<file path="src/rtl/cond_accum_fsmd.sv">
// cond_accum_fsmd
//
// Conditional accumulator FSMD. A start (from IDLE or DONE) clears the
// datapath and enters a CHECK/ACC loop that runs while `cont` is high and
// the iteration limit has not been hit. Each ACC pass optionally adds or
// subtracts `inputA`, with either wrap-around or saturating arithmetic and
// a sticky overflow flag.
//
// Parameters:
//   W      accumulator / operand width
//   CNT_W  iteration counter width
//   SAT    0 = wrap-around, 1 = saturate at 0 and 2^W-1
//
// Ports:
//   clock     in   posedge clock
//   reset_L   in   asynchronous active-low reset
//   start     in   begin/restart a run (IDLE and DONE only)
//   cont      in   loop-continue condition (CHECK)
//   take      in   accumulate enable (ACC)
//   sub       in   0 = add, 1 = subtract (ACC)
//   inputA    in   unsigned operand (ACC)
//   maxIter   in   iteration limit, 0 = unlimited (CHECK)
//   value     out  accumulator
//   count     out  completed ACC passes
//   busy      out  high in CHECK or ACC
//   done      out  high in DONE
//   overflow  out  sticky overflow/underflow flag
module cond_accum_fsmd #(
    parameter int W     = 8,
    parameter int CNT_W = 4,
    parameter int SAT   = 0
) (
    input  logic             clock,
    input  logic             reset_L,
    input  logic             start,
    input  logic             cont,
    input  logic             take,
    input  logic             sub,
    input  logic [W-1:0]     inputA,
    input  logic [CNT_W-1:0] maxIter,
    output logic [W-1:0]     value,
    output logic [CNT_W-1:0] count,
    output logic             busy,
    output logic             done,
    output logic             overflow
);

    typedef enum logic [1:0] {
        IDLE  = 2'd0,
        CHECK = 2'd1,
        ACC   = 2'd2,
        DONE  = 2'd3
    } state_t;

    state_t state;

    // Returns {carry, result}; on carry the result is clamped when saturating.
    function automatic logic [W:0] add_op(input logic [W-1:0] a, input logic [W-1:0] b);
        logic [W:0] s;
        s = {1'b0, a} + {1'b0, b};
        if (s[W] && (SAT != 0))
            s[W-1:0] = '1;
        return s;
    endfunction

    // Returns {borrow, result}; on borrow the result is clamped when saturating.
    function automatic logic [W:0] sub_op(input logic [W-1:0] a, input logic [W-1:0] b);
        logic [W:0] d;
        d = {1'b0, a} - {1'b0, b};
        if (d[W] && (SAT != 0))
            d[W-1:0] = '0;
        return d;
    endfunction

    logic [W:0] acc_res;
    logic       loop_ok;

    always_comb begin
        acc_res = sub ? sub_op(value, inputA) : add_op(value, inputA);
    end

    // Limit check: 0 means unlimited, otherwise stop once count reaches it.
    always_comb begin
        loop_ok = cont && ((maxIter == '0) || (count != maxIter));
    end

    // busy/done are registered alongside the state so they carry no
    // combinational path from inputs.
    always_ff @(posedge clock or negedge reset_L) begin
        if (!reset_L) begin
            state    <= IDLE;
            value    <= '0;
            count    <= '0;
            overflow <= 1'b0;
            busy     <= 1'b0;
            done     <= 1'b0;
        end else begin
            case (state)
                IDLE, DONE: begin
                    if (start) begin
                        state    <= CHECK;
                        value    <= '0;
                        count    <= '0;
                        overflow <= 1'b0;
                        busy     <= 1'b1;
                        done     <= 1'b0;
                    end
                end
                CHECK: begin
                    if (loop_ok) begin
                        state <= ACC;
                    end else begin
                        state <= DONE;
                        busy  <= 1'b0;
                        done  <= 1'b1;
                    end
                end
                ACC: begin
                    state <= CHECK;
                    count <= count + CNT_W'(1);
                    if (take) begin
                        value <= acc_res[W-1:0];
                        if (acc_res[W])
                            overflow <= 1'b1;
                    end
                end
                default: begin
                    state <= IDLE;
                    busy  <= 1'b0;
                    done  <= 1'b0;
                end
            endcase
        end
    end

endmodule

</file>
<file path="config.mk">
export PLATFORM = asap7
export DESIGN_NAME = cond_accum_fsmd
export DESIGN_NICKNAME = d
export VERILOG_FILES = /design/src/rtl/cond_accum_fsmd.sv
export SDC_FILE = /design/constraint.sdc
export NUM_CORES = 1
export LEC_CHECK = 0
export BUFFER_PORTS_ARGS = -buffer_cell BUFx2_ASAP7_75t_R
export CORE_MARGIN = 0.75
export CORE_UTILIZATION = 37
export CORNER = BC
export DETAILED_ROUTE_END_ITERATION = 12
export PLACE_DENSITY = 0.67
export SLEW_MARGIN = 15
export SYNTH_ARGS = -nofsm -noshare
export SYNTH_HDL_FRONTEND = slang
export SYNTH_SLANG_ARGS = --single-unit
</file>
<file path="constraint.sdc">
# times in ps, capacitances in fF
create_clock -name clock -period 445 [get_ports clock]
set_input_delay 66.75 -clock clock [delete_from_list [all_inputs] [get_ports clock]]
set_output_delay 66.75 -clock clock [all_outputs]
set_load 5 [all_outputs]
</file>
<file path="asap7_excerpts/config.mk">
# Excerpt of asap7/config.mk
# A value set with ?= is a default, which the design's own settings replace.
export DONT_USE_CELLS          = *x1p*_ASAP7* *xp*_ASAP7*
export DONT_USE_CELLS          += SDF* ICG*
export MIN_ROUTING_LAYER       ?= M2
export MIN_CLK_ROUTING_LAYER   ?= M4
export MAX_ROUTING_LAYER       ?= M7
</file>
<file path="asap7_excerpts/tech.lef">
# Excerpt of asap7/lef/asap7_tech_1x_201209.lef
LAYER M2
  TYPE ROUTING ;
  DIRECTION HORIZONTAL ;
  WIDTH 0.018 ;
  PITCH 0.045 0.036 ;
END M2
LAYER M3
  TYPE ROUTING ;
  DIRECTION VERTICAL ;
  PITCH 0.036 ;
  WIDTH 0.018 ;
END M3
LAYER M4
  TYPE ROUTING ;
  DIRECTION HORIZONTAL ;
  PITCH 0.048 ;
  WIDTH 0.024 ;
END M4
LAYER M5
  TYPE ROUTING ;
  DIRECTION VERTICAL ;
  PITCH 0.048 ;
  WIDTH 0.024 ;
END M5
LAYER M6
  TYPE ROUTING ;
  DIRECTION HORIZONTAL ;
  PITCH 0.064 ;
  WIDTH 0.032 ;
END M6
LAYER M7
  TYPE ROUTING ;
  DIRECTION VERTICAL ;
  PITCH 0.064 ;
  WIDTH 0.032 ;
  TYPE ROUTING ;
  DIRECTION VERTICAL ;
END M7
# Excerpt of asap7/lef/asap7sc7p5t_28_R_1x_220121a.lef
SITE asap7sc7p5t
  CLASS CORE ;
  SIZE 0.054 BY 0.270 ;
END asap7sc7p5t
</file>
<file path="asap7_excerpts/setRC.tcl">
# Excerpt of asap7/setRC.tcl
# kohm/um and fF/um, for estimates until the routed wires are extracted.
set_layer_rc -layer M2 -resistance 4.62311E-02 -capacitance 1.84542E-01
set_layer_rc -layer M3 -resistance 3.63251E-02 -capacitance 1.53955E-01
set_layer_rc -layer M4 -resistance 2.03083E-02 -capacitance 1.89434E-01
set_layer_rc -layer M5 -resistance 1.93005E-02 -capacitance 1.71593E-01
set_layer_rc -layer M6 -resistance 1.18619E-02 -capacitance 1.76146E-01
set_layer_rc -layer M7 -resistance 1.25311E-02 -capacitance 1.47030E-01
set_wire_rc -signal -resistance 3.23151E-02 -capacitance 1.73323E-01
set_wire_rc -clock -resistance 5.13971E-02 -capacitance 1.44549E-01
</file>
<file path="asap7_excerpts/cells.lib">
/* An excerpt, not the whole library; the values are those that the flow read. Cells: for some kinds
   of gate, the type with the most instances after synthesis of run 1. Some cells of the worst setup
   path after layout of run 1 are included. Some of that path's arcs have their delay table, in
   full. Where several tables fit an arc's edges, the slowest sets its delay; tables that set no
   delay on this path are left out. All files have the units and conditions of the first. Other
   cells, attributes and tables are omitted. */
/* asap7/lib/NLDM/asap7sc7p5t_AO_RVT_FF_nldm_211120.lib.gz */
library (asap7sc7p5t_AO_RVT_FF_nldm_211120) {
  delay_model : table_lookup;
  capacitive_load_unit (1,ff);
  leakage_power_unit : "1pW";
  time_unit : "1ps";
  voltage_unit : "1V";
  input_threshold_pct_fall : 50;
  input_threshold_pct_rise : 50;
  nom_temperature : 0;
  nom_voltage : 0.77;
  output_threshold_pct_fall : 50;
  output_threshold_pct_rise : 50;
  slew_lower_threshold_pct_fall : 10;
  slew_lower_threshold_pct_rise : 10;
  slew_upper_threshold_pct_fall : 90;
  slew_upper_threshold_pct_rise : 90;
  operating_conditions (PVT_0P77V_0C) {
    process : 1;
    temperature : 0;
    voltage : 0.77;
  }
  cell (AO21x1_ASAP7_75t_R) {
    area : 0.08748;
    leakage_power () {
      value : 82.0151;
    }
    pin (Y) {
      direction : output;
      function : "(A1 * A2) + (B)";
      max_capacitance : 46.08;
    }
    pin (A1) {
      direction : input;
      capacitance : 0.620008;
    }
    pin (A2) {
      direction : input;
      capacitance : 0.634173;
    }
    pin (B) {
      direction : input;
      capacitance : 0.634463;
    }
  }
}
/* asap7/lib/NLDM/asap7sc7p5t_INVBUF_RVT_FF_nldm_220122.lib.gz */
library (asap7sc7p5t_INVBUF_RVT_FF_nldm_211120) {
  cell (INVx1_ASAP7_75t_R) {
    area : 0.04374;
    leakage_power () {
      value : 32.6162;
    }
    pin (Y) {
      direction : output;
      function : "!A";
      max_capacitance : 46.08;
    }
    pin (A) {
      direction : input;
      capacitance : 0.683716;
    }
  }
}
/* asap7/lib/NLDM/asap7sc7p5t_SIMPLE_RVT_FF_nldm_211120.lib.gz */
library (asap7sc7p5t_SIMPLE_RVT_FF_nldm_250407) {
  lu_table_template (delay_template_7x7) {
    variable_1 : input_net_transition;
    variable_2 : total_output_net_capacitance;
  }
  cell (AND3x1_ASAP7_75t_R) {
    area : 0.08748;
    pin (Y) {
      direction : output;
      function : "(A * B * C)";
      max_capacitance : 46.08;
      timing () {
        related_pin : "C";
        timing_sense : positive_unate;
        timing_type : combinational;
        cell_fall (delay_template_7x7) {
          index_1 ("5, 10, 20, 40, 80, 160, 320");
          index_2 ("0.72, 1.44, 2.88, 5.76, 11.52, 23.04, 46.08");
          values ( \
            "11.4215, 13.3751, 16.9057, 23.6723, 37.0274, 63.6743, 116.904", \
            "13.1027, 15.0537, 18.5917, 25.3606, 38.7264, 65.3638, 118.613", \
            "15.9746, 17.9579, 21.5274, 28.2997, 41.6746, 68.3109, 121.508", \
            "20.0091, 22.0642, 25.6933, 32.5355, 45.9396, 72.5796, 125.792", \
            "25.5281, 27.711, 31.4229, 38.2771, 51.6962, 78.3985, 131.616", \
            "33.1798, 35.5966, 39.5165, 46.4319, 59.8208, 86.5019, 139.816", \
            "44.1841, 46.9954, 51.2825, 58.402, 71.8316, 98.5371, 151.861" \
          );
        }
      }
    }
    pin (A) {
      direction : input;
      capacitance : 0.653322;
    }
    pin (B) {
      direction : input;
      capacitance : 0.612447;
    }
    pin (C) {
      direction : input;
      capacitance : 0.645417;
    }
  }
  cell (FAx1_ASAP7_75t_R) {
    area : 0.20412;
    pin (CON) {
      direction : output;
      function : "(!A * !B) + (!A * !CI) + (!B * !CI)";
      max_capacitance : 46.08;
      timing () {
        related_pin : "B";
        timing_sense : negative_unate;
        timing_type : combinational;
        when : "(!A * CI)";
        cell_rise (delay_template_7x7) {
          index_1 ("5, 10, 20, 40, 80, 160, 320");
          index_2 ("0.72, 1.44, 2.88, 5.76, 11.52, 23.04, 46.08");
          values ( \
            "14.9759, 18.8182, 26.2972, 41.0202, 70.279, 128.663, 245.347", \
            "16.3148, 20.2073, 27.7432, 42.5337, 71.8352, 130.242, 246.927", \
            "19.2649, 23.1567, 30.7468, 45.6211, 74.9843, 133.427, 250.156", \
            "24.4961, 29.095, 36.9912, 51.918, 81.3386, 139.82, 256.619", \
            "31.6941, 37.6216, 47.7828, 64.6741, 94.174, 152.795, 269.568", \
            "41.9526, 49.5705, 62.6041, 84.5851, 119.745, 178.89, 295.66", \
            "57.4258, 66.7997, 83.5005, 111.883, 157.553, 229.452, 348.176" \
          );
        }
      }
    }
    pin (SN) {
      direction : output;
      function : "(A * B * !CI) + (A * !B * CI) + (!A * B * CI) + (!A * !B * !CI)";
      max_capacitance : 46.08;
    }
    pin (A) {
      direction : input;
      capacitance : 2.04328;
    }
    pin (B) {
      direction : input;
      capacitance : 2.24198;
    }
    pin (CI) {
      direction : input;
      capacitance : 1.65129;
    }
  }
  cell (NAND2x1_ASAP7_75t_R) {
    area : 0.08748;
    cell_leakage_power : 73.0228;
    leakage_power () {
      value : 73.0228;
    }
    pin (Y) {
      direction : output;
      function : "(!A) + (!B)";
      max_capacitance : 46.08;
    }
    pin (A) {
      direction : input;
      capacitance : 1.07898;
    }
    pin (B) {
      direction : input;
      capacitance : 1.08055;
    }
  }
  cell (OR2x2_ASAP7_75t_R) {
    area : 0.08748;
    pin (Y) {
      direction : output;
      function : "(A) + (B)";
      max_capacitance : 92.16;
      timing () {
        related_pin : "B";
        timing_sense : positive_unate;
        timing_type : combinational;
        cell_fall (delay_template_7x7) {
          index_1 ("5, 10, 20, 40, 80, 160, 320");
          index_2 ("1.44, 2.88, 5.76, 11.52, 23.04, 46.08, 92.16");
          values ( \
            "16.225, 18.6723, 22.7741, 29.9902, 43.6245, 70.4818, 124.008", \
            "17.7157, 20.1673, 24.2669, 31.485, 45.1278, 71.9987, 125.53", \
            "20.7449, 23.1828, 27.2918, 34.5244, 48.1613, 75.0262, 128.562", \
            "25.3558, 27.8826, 32.067, 39.4018, 53.0628, 79.912, 133.431", \
            "31.7211, 34.3749, 38.662, 46.0449, 59.873, 86.7579, 140.292", \
            "40.5492, 43.4688, 47.965, 55.4839, 69.2089, 96.2105, 149.902", \
            "53.1257, 56.3535, 61.3534, 69.1992, 83.0302, 109.82, 163.451" \
          );
        }
      }
    }
    pin (A) {
      direction : input;
      capacitance : 0.574119;
    }
    pin (B) {
      direction : input;
      capacitance : 0.572042;
    }
  }
  cell (XNOR2x2_ASAP7_75t_R) {
    area : 0.16038;
    cell_leakage_power : 154.365;
    leakage_power () {
      value : 154.365;
    }
    pin (Y) {
      direction : output;
      function : "(A * B) + (!A * !B)";
      max_capacitance : 92.16;
    }
    pin (A) {
      direction : input;
      capacitance : 1.08224;
    }
    pin (B) {
      direction : input;
      capacitance : 1.01434;
    }
  }
}
/* asap7/lib/NLDM/asap7sc7p5t_SEQ_RVT_FF_nldm_220123.lib */
library (asap7sc7p5t_SEQ_RVT_FF_nldm_220123) {
  cell (DFFASRHQNx1_ASAP7_75t_R) {
    area : 0.37908;
    leakage_power () {
      value : 190.671;
    }
    pin (QN) {
      direction : output;
      function : "IQN";
      max_capacitance : 46.08;
    }
    pin (CLK) {
      direction : input;
      capacitance : 0.503152;
    }
    pin (D) {
      direction : input;
      capacitance : 0.623429;
    }
    pin (RESETN) {
      direction : input;
      capacitance : 0.802909;
    }
    pin (SETN) {
      direction : input;
      capacitance : 1.16446;
    }
    ff (IQN,IQNN) {
      clear : "!SETN";
      clocked_on : "CLK";
      next_state : "!D";
      preset : "!RESETN";
    }
  }
}
</file>
The excerpt's cells in the synthesized netlist of run 1

Instances and area:

| cell type        | number | total area (um^2) |
|---|---|---|
| INVx1            | 26     | 1.137 |
| DFFASRHQNx1      | 17     | 6.444 |
| XNOR2x2          | 13     | 2.085 |
| AO21x1           | 12     | 1.050 |
| NAND2x1          | 12     | 1.050 |
| AND3x1           | 11     | 0.962 |
| OR2x2            | 4      | 0.350 |
| FAx1             | 2      | 0.408 |
| other types (29) | 78     | 8.879 |
| all cells        | 175    | 22.366 |

Cell delays on the worst setup path of the routed design of run 1

Loads are pin plus wire capacitance. Wire resistance can move a delay away from a plain table lookup.

Kind: input -> register
Input arrival: 66.8 ps

Arcs:

| cell type | arc     | transitions | input wire delay (ps) | input transition (ps) | fanout | load (fF) | arc delay (ps) |
|---|---|---|---|---|---|---|---|
| BUFx2     | A->Y    | rise->rise  | 0.0                   | 0.1                   | 6      | 5.79      | 17.5 |
| INVx2     | A->Y    | rise->fall  | 0.6                   | 20.9                  | 9      | 8.67      | 17.5 |
| NAND2x1   | B->Y    | fall->rise  | 0.2                   | 26.2                  | 1      | 1.11      | 12.7 |
| XNOR2x2   | B->Y    | rise->fall  | 0.1                   | 15.4                  | 1      | 2.33      | 28.3 |
| FAx1      | B->CON  | fall->rise  | 0.2                   | 11.0                  | 5      | 4.43      | 35.9 |
| FAx1      | CI->CON | rise->fall  | 0.3                   | 66.9                  | 5      | 3.86      | 40.8 |
| AND3x1    | C->Y    | fall->fall  | 0.2                   | 55.4                  | 1      | 0.61      | 21.8 |
| OR2x2     | B->Y    | fall->fall  | 0.0                   | 6.8                   | 1      | 0.76      | 15.6 |
| OA33x2    | B3->Y   | fall->fall  | 0.1                   | 6.5                   | 1      | 0.96      | 24.2 |
| OA21x2    | A2->Y   | fall->fall  | 0.1                   | 11.1                  | 2      | 2.33      | 20.0 |
| MAJx2     | C->Y    | fall->fall  | 0.3                   | 10.6                  | 1      | 1.14      | 20.4 |
| MAJx2     | C->Y    | fall->fall  | 0.1                   | 8.9                   | 1      | 1.14      | 20.0 |
| XOR2x2    | B->Y    | fall->fall  | 0.1                   | 8.7                   | 1      | 1.30      | 19.4 |
| OAI22x1   | B2->Y   | fall->rise  | 0.1                   | 8.1                   | 1      | 0.72      | 10.0 |

Arrival time: 373.4 ps
Required time: 464.2 ps
Path slack: 90.9 ps

==> results.ini, run 1 <==
[job]
drv_cap = 0

[worst_setup_path]
slowest_delay_ps = 41
critPathKind = in -> reg
crit_path_start_kind = input port
path_cells = BUFx2 > INVx2 > NAND2x1 > XNOR2x2 > FAx1 > FAx1 > AND3x1 > OR2x2 > OA33x2 > OA21x2 > MAJx2 > MAJx2 > XOR2x2 > OAI22x1
crit_required_ps = 464
end_kind = flip-flop
critPathMaxFanout = 9
cp_slowest_cell = FAx1
arrival_ps = 373

[routing]
drc = 0
vias = 1675
wl_per_cell_um = 1.44
routed_wl_um = 397
drt_iter0_markers = 31
postRouteAntennaNets = 0
first_pass_iters = 2
route.detailed.vias_per_inst = 6.07

[synthesis]
synth-seq-area-share_pct = 28.8
avgSynthCellArea_um2 = 0.128
ys_ff_latch = 17
synth_ff_type = DFFASRHQNx1
yosysWarnings = 1
synthArstFlopShare_pct = 100
netlist.area_leader.share_pct = 28.8
ys_top_cells_by_count = 26 x INVx1, 17 x DFFASRHQNx1, 13 x XNOR2x2
yosys.area.top_type = DFFASRHQNx1
synth.most_common_cell = INVx1
synth_area_leaders = DFFASRHQNx1 29%, XNOR2x2 9.3%, INVx1 5.1%
ys_types = 37
syn_area_um2 = 22.4
syn-instance-count = 175

[die]
die-area_um2 = 86.0
die_h_um = 9.27
ios = 33
core_area_um2 = 58.4
num_rows = 28
die_width_um = 9.27
start_util_pct = 38.3

[power]
power_frac_comb_pct = 54.3
p_leak_nw = 14.9
seq_power_share_pct = 30.4
switching_share_pct = 42.8
power_density_nw_per_um2 = 7320
internal-power_mw = 0.111
clkPwrFrac_pct = 15.3
switching_power_mw = 0.0833
peakVddDrop_mv = 1.35

[place]
gp_congestion = 0.536
dp_hpwl_um = 327
io_buffers = 32
dp.cells = 272

[timing]
max_freq_ghz = 2.82
period_needed_ps = 354
finClkSkew_ps = 2.56
timing.setup.tns_ps = 0
worst_pin_slew_ps = 66.9
grt_setup_unrepaired = no
slew_headroom_pct = 79.1
drv_slew = 0
post-route-period-util_pct = 79.6
hold_viol = 0
finalSetupViolCount = 0

[global_routing]
first_global_vias = 1582
overflow = 0
grt_pass1_wl_um = 665
grt_max_degree = 18
track_usage_pct = 5.77

[final_layout]
area_growth_pct = 18.8
fin_cells = 276
register_area_um2 = 6.44
antenna_cells = 0
multi_input_area_um2 = 13.9
drive_gt1_share_pct = 38.2
nNetsFinal = 241
num-fill-cells = 350

[clock_network]
cts_made_buffers = 3
cts_buffer_depth = 2
tritoncts = built
cts_resized = 0
htree_levels = 1
clk_pin_slew_ps = 21
cts_hold_buf = 0
cts.sinks = 17
postCtsSetupBuffers = 0
clk_latency_ps = 33
cts-root-buf = BUFx2

[worst_hold_path]
min_path_type = in -> async

[outcome]
outcome = finished, final reports clean

==> sequential cells by signal, summed over array words and instances (netlist names) <==
name      count
state         2
done          1
overflow      1
count         4
busy          1
value         8
==> layer usage <==
metal	up-vias	global-route usage [%]	routed length (um)
M7	-	0	0
M6	0	0	0
M5	0	1.53	13
M4	23	1.75	21
M3	67	11.2	195
M2	917	13.5	167
M1	668	-	-
==> final cells by class <==
type	instances	area share, %
timing repair buffer	32	8.78
tie	17	2.80
tap	56	6.14
multi-input combinational	123	52.4
sequential	17	24.2
inverter	27	4.50
clock buffer	4	1.10
==> power by group through the flow <==
stage / combinational (mW) / sequential [mW] / clock, mW
floorplan: 0.0912 / 0.0588 / 0
global placement: 0.106 / 0.0605 / 0
detailed placement: 0.106 / 0.0606 / 0
CTS: 0.106 / 0.0592 / 0.0303
global route: 0.111 / 0.0601 / 0.0323
finish: 0.106 / 0.0592 / 0.0297
==> logic make-up (layout without fill, tap and decap cells) <==
logic type      count (synthesis)  in the layout  synth area share [%]
buf+inv                        34             63                  8.67
simple gates                   54             54                  22.4
flops                          17             17                  28.8
xor+xnor                       16             16                  11.5
fa+ha+maj                       7              7                  4.76
other cells                     1             17                 0.196
compound gates                 46             46                  23.7
==> stage by stage <==
stage	hold slack [ps]	setup WS (ps)	utilization [%]	power (mW)	area (um2)
CTS	38.2	90.8	45.5	0.196	26.6
global route	36.3	83.3	45.5	0.203	26.6
global placement	38.5	59.4	45.0	0.166	26.3
finish	38.0	90.9	45.5	0.195	26.6
detailed placement	40.0	55.7	45.0	0.167	26.3
floorplan	37.2	69.4	-	0.150	23.1
==> final timing paths <==
check                      slack, ps  cells after the start  endpoint     start
min in group clock                40                      1  value[2]  value[2]
min reg2reg                       40                      1  value[2]  value[2]
max                               91                     14  value[7]       sub
min                               38                      1  count[3]   reset_L
max in group asynchronous        396                      1  value[4]   reset_L
max reg2reg                      130                     11  value[7]  value[0]
==> cell usage in the layout (no fill, tap or decap), drive strengths merged, types with 2 or more instances in the layout <==
| master | synthesis | routed |
|---|---|---|
| TIEHI | 1 | 17 |
| AOI211 | 2 | 2 |
| OA21 | 7 | 7 |
| NOR2 | 8 | 8 |
| OR2 | 4 | 4 |
| AND3 | 12 | 12 |
| DFFASRHQN | 17 | 17 |
| OAI22 | 3 | 3 |
| NAND2 | 12 | 12 |
| AO21 | 12 | 12 |
| AO32 | 4 | 4 |
| BUF | 7 | 36 |
| AOI21 | 6 | 6 |
| FA | 2 | 2 |
| OR4 | 3 | 3 |
| OAI21 | 4 | 4 |
| AND2 | 3 | 3 |
| XOR2 | 3 | 3 |
| INV | 27 | 27 |
| XNOR2 | 13 | 13 |
| OR3 | 7 | 7 |
| MAJ | 5 | 5 |
| AND4 | 3 | 3 |
| OA211 | 5 | 5 |
==> worst max-delay path: cells and delay by family <==
kind / cells / cell delay, ps
XOR/XNOR: 2 / 48
AND/OR/NAND/NOR: 3 / 50
buffers and inverters: 2 / 35
AO/OA/AOI/OAI: 3 / 54
adder cells (fa/ha/maj): 4 / 117
(Power assumes the default switching activity.)
==> run 2: changes to the inputs <==
==> constraint.sdc (replaced) <==
# times in ps, capacitances in fF
create_clock -name clock -period 360 [get_ports clock]
set_input_delay 54 -clock clock [delete_from_list [all_inputs] [get_ports clock]]
set_output_delay 54 -clock clock [all_outputs]
set_load 5 [all_outputs]
==> results.ini, run 2 (same netlist as run 1, synthesis figures left out) <==
[power]
internal-power_mw = 0.139  ; was 0.111 mW
switching_share_pct = 42.6  ; was 42.8%
switching_power_mw = 0.103  ; was 0.0833 mW
power_density_nw_per_um2 = 9050  ; was 7320 nW/um2
power_mw = 0.242  ; was 0.195 mW
power_frac_comb_pct = 54.6  ; was 54.3%
peakVddDrop_mv = 1.75  ; was 1.35 mV
p_leak_nw = 15.1  ; was 14.9 nW
clkPwrFrac_pct = 15.2  ; was 15.3%
seq_power_share_pct = 30.2  ; was 30.4%

[worst_setup_path]
cp-endpoint = value[6]  ; was value[7]
worst_r2r_endpoint = value[6]  ; was value[7]
setup.worst_path.start = sub  ; unchanged
critPathMaxFanout = 9  ; unchanged
r2r_slack_ps = 65  ; was 130 ps
rr_startpoint = value[0]  ; unchanged
critPathKind = in -> reg  ; unchanged
crit_required_ps = 380  ; was 464 ps
r2r_cells = 10  ; was 11
arrival_ps = 332  ; was 373 ps
crit_path_start_kind = input port  ; unchanged
end_kind = flip-flop  ; unchanged

[timing]
finClkSkew_ps = 2.73  ; was 2.56 ps
period_needed_ps = 313
hold_viol = 0  ; unchanged
drv_slew = 0  ; unchanged
finalSetupViolCount = 0  ; unchanged
slew_headroom_pct = 82.6  ; was 79.1%
worst_pin_slew_ps = 55.6  ; was 66.9 ps
post-route-period-util_pct = 86.8
grt_setup_unrepaired = no  ; unchanged
max_freq_ghz = 3.20
timing.setup.tns_ps = 0  ; unchanged

[clock_network]
cts-root-buf = BUFx2  ; unchanged
cts_resized = 0  ; unchanged
postCtsSetupBuffers = 0  ; unchanged
cts_buffer_depth = 2  ; unchanged
cts_hold_buf = 0  ; unchanged
clk_latency_ps = 33  ; about the same
clk_pin_slew_ps = 22  ; was 21 ps
tritoncts = built  ; unchanged
cts_made_buffers = 3  ; unchanged
htree_levels = 1  ; unchanged
cts.sinks = 17  ; unchanged

[final_layout]
area_growth_pct = 19.7  ; was 18.8%
layout_common_cells = 36 x BUFx2, 26 x INVx1, 17 x DFFASRHQNx1, 17 x TIEHIx1, 13 x XNOR2x2  ; unchanged
num-fill-cells = 339  ; was 350
drive_gt1_share_pct = 38.7  ; was 38.2%
regMostFlops = value  ; unchanged
nNetsFinal = 243  ; was 241
antenna_cells = 0  ; unchanged
final_common_cell = BUFx2  ; unchanged
largest_register_ffs = 8  ; unchanged
largest_registers = value (8), count (4), state (2)  ; unchanged

[global_routing]
track_usage_pct = 5.78  ; was 5.77%
grt_pass1_wl_um = 672  ; was 665 um
overflow = 0  ; unchanged
first_global_vias = 1627  ; was 1582
grt_max_degree = 18  ; unchanged

[worst_hold_path]
min_path_type = in -> async  ; unchanged

[routing]
wl_per_cell_um = 1.41  ; was 1.44 um
vias = 1660  ; was 1675
routed_wl_um = 393  ; was 397 um
route.detailed.vias_per_inst = 5.97  ; was 6.07
postRouteAntennaNets = 0  ; unchanged
wl_m4_um = 20  ; was 21 um
drt_iter0_markers = 17  ; was 31
drt-m2-wl_um = 165  ; was 167 um
wl_m3_um = 193  ; was 195 um
drc = 0  ; unchanged
first_pass_iters = 3  ; was 2

[job]
drv_cap = 0  ; unchanged

[die]
die_width_um = 9.27  ; unchanged
die-area_um2 = 86.0  ; unchanged
core_area_um2 = 58.4  ; unchanged
num_rows = 28  ; unchanged
start_util_pct = 38.3  ; unchanged
ios = 33  ; unchanged
die_h_um = 9.27  ; unchanged

[place]
dp_hpwl_um = 331  ; was 327 um
io_buffers = 32  ; unchanged
gp_congestion = 0.556  ; was 0.536

[outcome]
outcome = finished, final reports clean  ; unchanged

[run 2: worst min path at each step]
stage	end	depth (start not counted)
2_1_floorplan	busy	0
3_5_place_dp	value[2]	1
5_1_grt	count[3]	1
4_1_cts	count[3]	1
3_3_place_gp	value[2]	1
6_report	count[3]	1
[run 2: routing by layer]
layer,global-route usage (%),share of wire (%),vias to the layer above
M6,0,0,0
M7,0,0,-
M2,13.6,42,896
M4,1.51,5.1,25
M3,11.4,49,67
M5,1.49,3.3,0
M1,-,-,672
[run 2: area by class of cell]
class                   instances  area (um2)  share of cell area (%)
multi-input cells             123        13.9                    52.1
inverters                      27        1.21                    4.52
repair buffers                 34        2.51                    9.37
flip-flops and latches         17        6.44                    24.1
tie cells                      17       0.744                    2.78
well taps                      56        1.63                    6.10
clock buffers                   4       0.292                    1.09
[run 2: through the flow]
step / setup WS [ps] / cells / area, um2 / utilization, % / hold WS (ps)
after floorplan: 4.92 / 191 / 23.1 / - / 37.1
after global placement: 14.3 / 274 / 26.5 / 45.4 / 38.4
after detailed placement: 12.4 / 274 / 26.5 / 45.4 / 38.8
after CTS: 47.7 / 278 / 26.8 / 45.9 / 25.2
after global routing: 41.5 / 278 / 26.8 / 45.9 / 24.0
final: 47.4 / 278 / 26.8 / 45.9 / 23.9
[run 2: worst max-delay path, stage by stage]
cell and delay [ps]:
BUFx2 18, INVx3 14, NAND2x1 12, XNOR2x2 24, FAx1 22, BUFx3 23, OR4x1 25, OA211x2 27
AO221x1 33, AO211x2 19, OA211x2 26, OA211x2 24, AOI21x1 9
[run 2: power by group through the flow]
stage,logic (mW),clock network (mW),registers [mW]
2_1_floorplan,0.113,0,0.0727
3_3_place_gp,0.132,0,0.0748
3_5_place_dp,0.133,0,0.0749
4_1_cts,0.133,0.0377,0.0732
5_1_grt,0.139,0.0397,0.0742
6_report,0.132,0.0368,0.0731
==> run 3: changes to the inputs <==
--- a/config.mk
+++ b/config.mk
@@ -5,6 +5,7 @@
 export SDC_FILE = /design/constraint.sdc
 export NUM_CORES = 1
 export LEC_CHECK = 0
+export ABC_AREA = 1
 export BUFFER_PORTS_ARGS = -buffer_cell BUFx2_ASAP7_75t_R
 export CORE_MARGIN = 0.75
 export CORE_UTILIZATION = 37
==> results.ini, run 3 <==
[worst_setup_path]
arrival_ps = 284  ; was 332 ps
critPathKind = in -> reg  ; unchanged
r2r_cells = 9  ; was 10
end_kind = flip-flop  ; unchanged
critPathMaxFanout = 7  ; was 9
path_cells = BUFx2 > INVx2 > OAI21x1 > INVx1 > AO22x1 > FAx1 > NOR2x1 > INVx1 > OAI21x1 > OAI21x1 > NAND2x1 > AOI21x1 > XOR2x2 > AO22x1  ; was BUFx2 > INVx3 > NAND2x1 > XNOR2x2 > FAx1 > BUFx3 > OR4x1 > OA211x2 > AO221x1 > AO211x2 > OA211x2 > OA211x2 > AOI21x1
crit_required_ps = 380  ; about the same
cp_common_cell = OAI21x1  ; was OA211x2
cp_slowest_cell = FAx1  ; was AO221x1
crit_path_start_kind = input port  ; unchanged
slowest_delay_ps = 33  ; about the same

[synthesis]
syn-instance-count = 187  ; was 175
synth_area_leaders = DFFASRHQNx1 29%, OAI21x1 8.8%, NOR2x1 7.8%  ; was DFFASRHQNx1 29%, XNOR2x2 9.3%, INVx1 5.1%
synthArstFlopShare_pct = 100  ; unchanged
synth-seq-area-share_pct = 28.7  ; was 28.8%
ys_types = 28  ; was 37
synth.most_common_cell = INVx1  ; unchanged
ys_top_cells_by_count = 39 x INVx1, 20 x NOR2x1, 17 x DFFASRHQNx1, 17 x OAI21x1, 16 x NAND2x1  ; was 26 x INVx1, 17 x DFFASRHQNx1, 13 x XNOR2x2
avgSynthCellArea_um2 = 0.120  ; was 0.128 um2
yosysWarnings = 1  ; unchanged
yosys.area.top_type = DFFASRHQNx1  ; unchanged
ys_ff_latch = 17  ; unchanged
synth_ff_type = DFFASRHQNx1  ; unchanged
netlist.area_leader.share_pct = 28.7  ; was 28.8%
syn_area_um2 = 22.4  ; about the same

[routing]
wl_per_cell_um = 1.27  ; was 1.41 um
vias = 1641  ; was 1660
postRouteAntennaNets = 0  ; unchanged
drt_iter0_markers = 16  ; was 17
drc = 0  ; unchanged
route.detailed.vias_per_inst = 5.62  ; was 5.97
first_pass_iters = 2  ; was 3
routed_wl_um = 372  ; was 393 um

[die]
core_area_um2 = 58.8  ; was 58.4 um2
ios = 33  ; unchanged
die-area_um2 = 86.2  ; was 86.0 um2
start_util_pct = 38.1  ; was 38.3%
die_h_um = 9.28  ; was 9.27 um
num_rows = 28  ; unchanged
die_width_um = 9.28  ; was 9.27 um

[power]
clkPwrFrac_pct = 7.5  ; was 15.2%
peakVddDrop_mv = 2.68  ; was 1.75 mV
switching_power_mw = 0.249  ; was 0.103 mW
switching_share_pct = 49.9  ; was 42.6%
seq_power_share_pct = 26.4  ; was 30.2%
power_density_nw_per_um2 = 18500  ; was 9050 nW/um2
p_leak_nw = 13.8  ; was 15.1 nW
power_frac_comb_pct = 66.2  ; was 54.6%
internal-power_mw = 0.251  ; was 0.139 mW

[final_layout]
drive_gt1_share_pct = 27.5  ; was 38.7%
final_area_um2 = 27.0  ; was 26.8 um2
layout_common_cells = 39 x INVx1, 36 x BUFx2, 20 x NOR2x1  ; was 36 x BUFx2, 26 x INVx1, 17 x DFFASRHQNx1, 17 x TIEHIx1, 13 x XNOR2x2
area_growth_pct = 20.3  ; was 19.7%
antenna_cells = 0  ; unchanged
nNetsFinal = 257  ; was 243
regMostFlops = value  ; unchanged
largest_register_ffs = 8  ; unchanged
num-fill-cells = 335  ; was 339
final_common_cell = INVx1  ; was BUFx2
largest_registers = value (8), count (4), state (2)  ; unchanged

[clock_network]
cts-root-buf = BUFx2  ; unchanged
tritoncts = built  ; unchanged
htree_levels = 1  ; unchanged
postCtsSetupBuffers = 0  ; unchanged
cts_resized = 0  ; unchanged
cts_made_buffers = 3  ; unchanged
cts.sinks = 17  ; unchanged
cts_buffer_depth = 2  ; unchanged
clk_latency_ps = 33  ; about the same
clk_pin_slew_ps = 22  ; about the same
cts_hold_buf = 0  ; unchanged

[timing]
period_needed_ps = 264  ; was 313 ps
finClkSkew_ps = 2.51  ; was 2.73 ps
max_freq_ghz = 3.79  ; was 3.20 GHz
post-route-period-util_pct = 73.3  ; was 86.8%
hold_viol = 0  ; unchanged
timing.setup.tns_ps = 0  ; unchanged
worst_pin_slew_ps = 56.3  ; was 55.6 ps
drv_slew = 0  ; unchanged
grt_setup_unrepaired = no  ; unchanged
slew_headroom_pct = 82.4  ; was 82.6%
finalSetupViolCount = 0  ; unchanged

[global_routing]
grt_pass1_wl_um = 646  ; was 672 um
grt_max_degree = 18  ; unchanged
overflow = 0  ; unchanged
track_usage_pct = 5.69  ; was 5.78%
first_global_vias = 1555  ; was 1627

[place]
placed_area_um2 = 26.7  ; was 26.5 um2
dp_hpwl_um = 331  ; about the same
gp_congestion = 0.528  ; was 0.556
io_buffers = 32  ; unchanged

[job]
drv_cap = 0  ; unchanged

[worst_hold_path]
min_path_type = in -> async  ; unchanged

[outcome]
outcome = finished, final reports clean  ; unchanged

-- run 3: cell types whose count changed in the layout (fill, tap and decap cells not counted), sizes merged, moves of 7 or more --
cell	previous run	this run
AND3	12	5
NOR2	8	23
XNOR2	13	0
INV	27	41
OAI21	4	17
AND2	3	12
-- run 3: logic make-up (layout without fill, tap and decap cells) --
family | after synthesis | after routing | synth area share (%)
AO/OA/AOI/OAI | 52 | 52 | 26.2
adder cells (fa/ha/maj) | 2 | 2 | 1.82
other | 1 | 17 | 0.195
XOR/XNOR | 9 | 9 | 6.44
AND/OR/NAND/NOR | 62 | 62 | 26.7
flip-flops | 17 | 17 | 28.7
buffers and inverters | 44 | 77 | 9.95
-- run 3: final timing paths --
check | to | startpoint | slack [ps]
setup / recovery | value[6] | sub | 96
hold / removal | done | reset_L | 25
setup reg to reg | overflow | state[1] | 135
hold reg to reg | overflow | overflow | 41
max in group asynchronous | value[4] | reset_L | 323
min in group clock | value[0] | take | 36
-- run 3: power by group through the flow --
stage	clock, mW	combinational (mW)	sequential, mW
final	0.0373	0.331	0.132
after global routing	0.0396	0.350	0.134
after CTS	0.0378	0.334	0.132
after detailed placement	0	0.334	0.134
after global placement	0	0.331	0.134
after floorplan	0	0.279	0.131
-- run 3: cell type report --
class	count	area, um2	share of cell area, %
Tie cell	17	0.744	2.76
Inverter	41	1.82	6.76
Sequential cell	17	6.44	23.9
Timing Repair Buffer	32	2.33	8.65
Multi-Input combinational cell	125	13.7	50.8
Tap cell	56	1.63	6.05
Clock buffer	4	0.292	1.08
-- run 3: metrics by stage --
stage | util, % | hold WS [ps] | setup WS [ps] | total power [mW] | cells
finish | 45.9 | 25.2 | 96.1 | 0.500 | 292
CTS | 45.9 | 25.8 | 95.1 | 0.504 | 292
global route | 45.9 | 25.6 | 86.4 | 0.524 | 292
detailed placement | 45.4 | 41.4 | 59.7 | 0.468 | 288
floorplan | - | 37.1 | 80.3 | 0.410 | 203
global placement | 45.4 | 39.9 | 65.4 | 0.465 | 288
-- run 3: routing by layer --
metal / part of all wire [%] / GRT usage (%) / vias to the layer above / routed length [um]
M7: 0 / 0 / - / 0
M6: 0 / 0 / 0 / 0
M5: 3.0 / 1.73 / 0 / 11
M4: 7.5 / 1.80 / 14 / 28
M3: 48 / 11.2 / 70 / 177
M2: 42 / 12.9 / 884 / 155
M1: - / - / 673 / -
-- run 3: critical path, delay by kind of cell --
kind | cells | cell delay (ps)
and+or+nand+nor | 2 | 26
xor gates and xnor gates | 1 | 27
adders and majority gates | 1 | 33
AOI/OAI and AO/OA | 6 | 86
buffers and inverters | 4 | 56
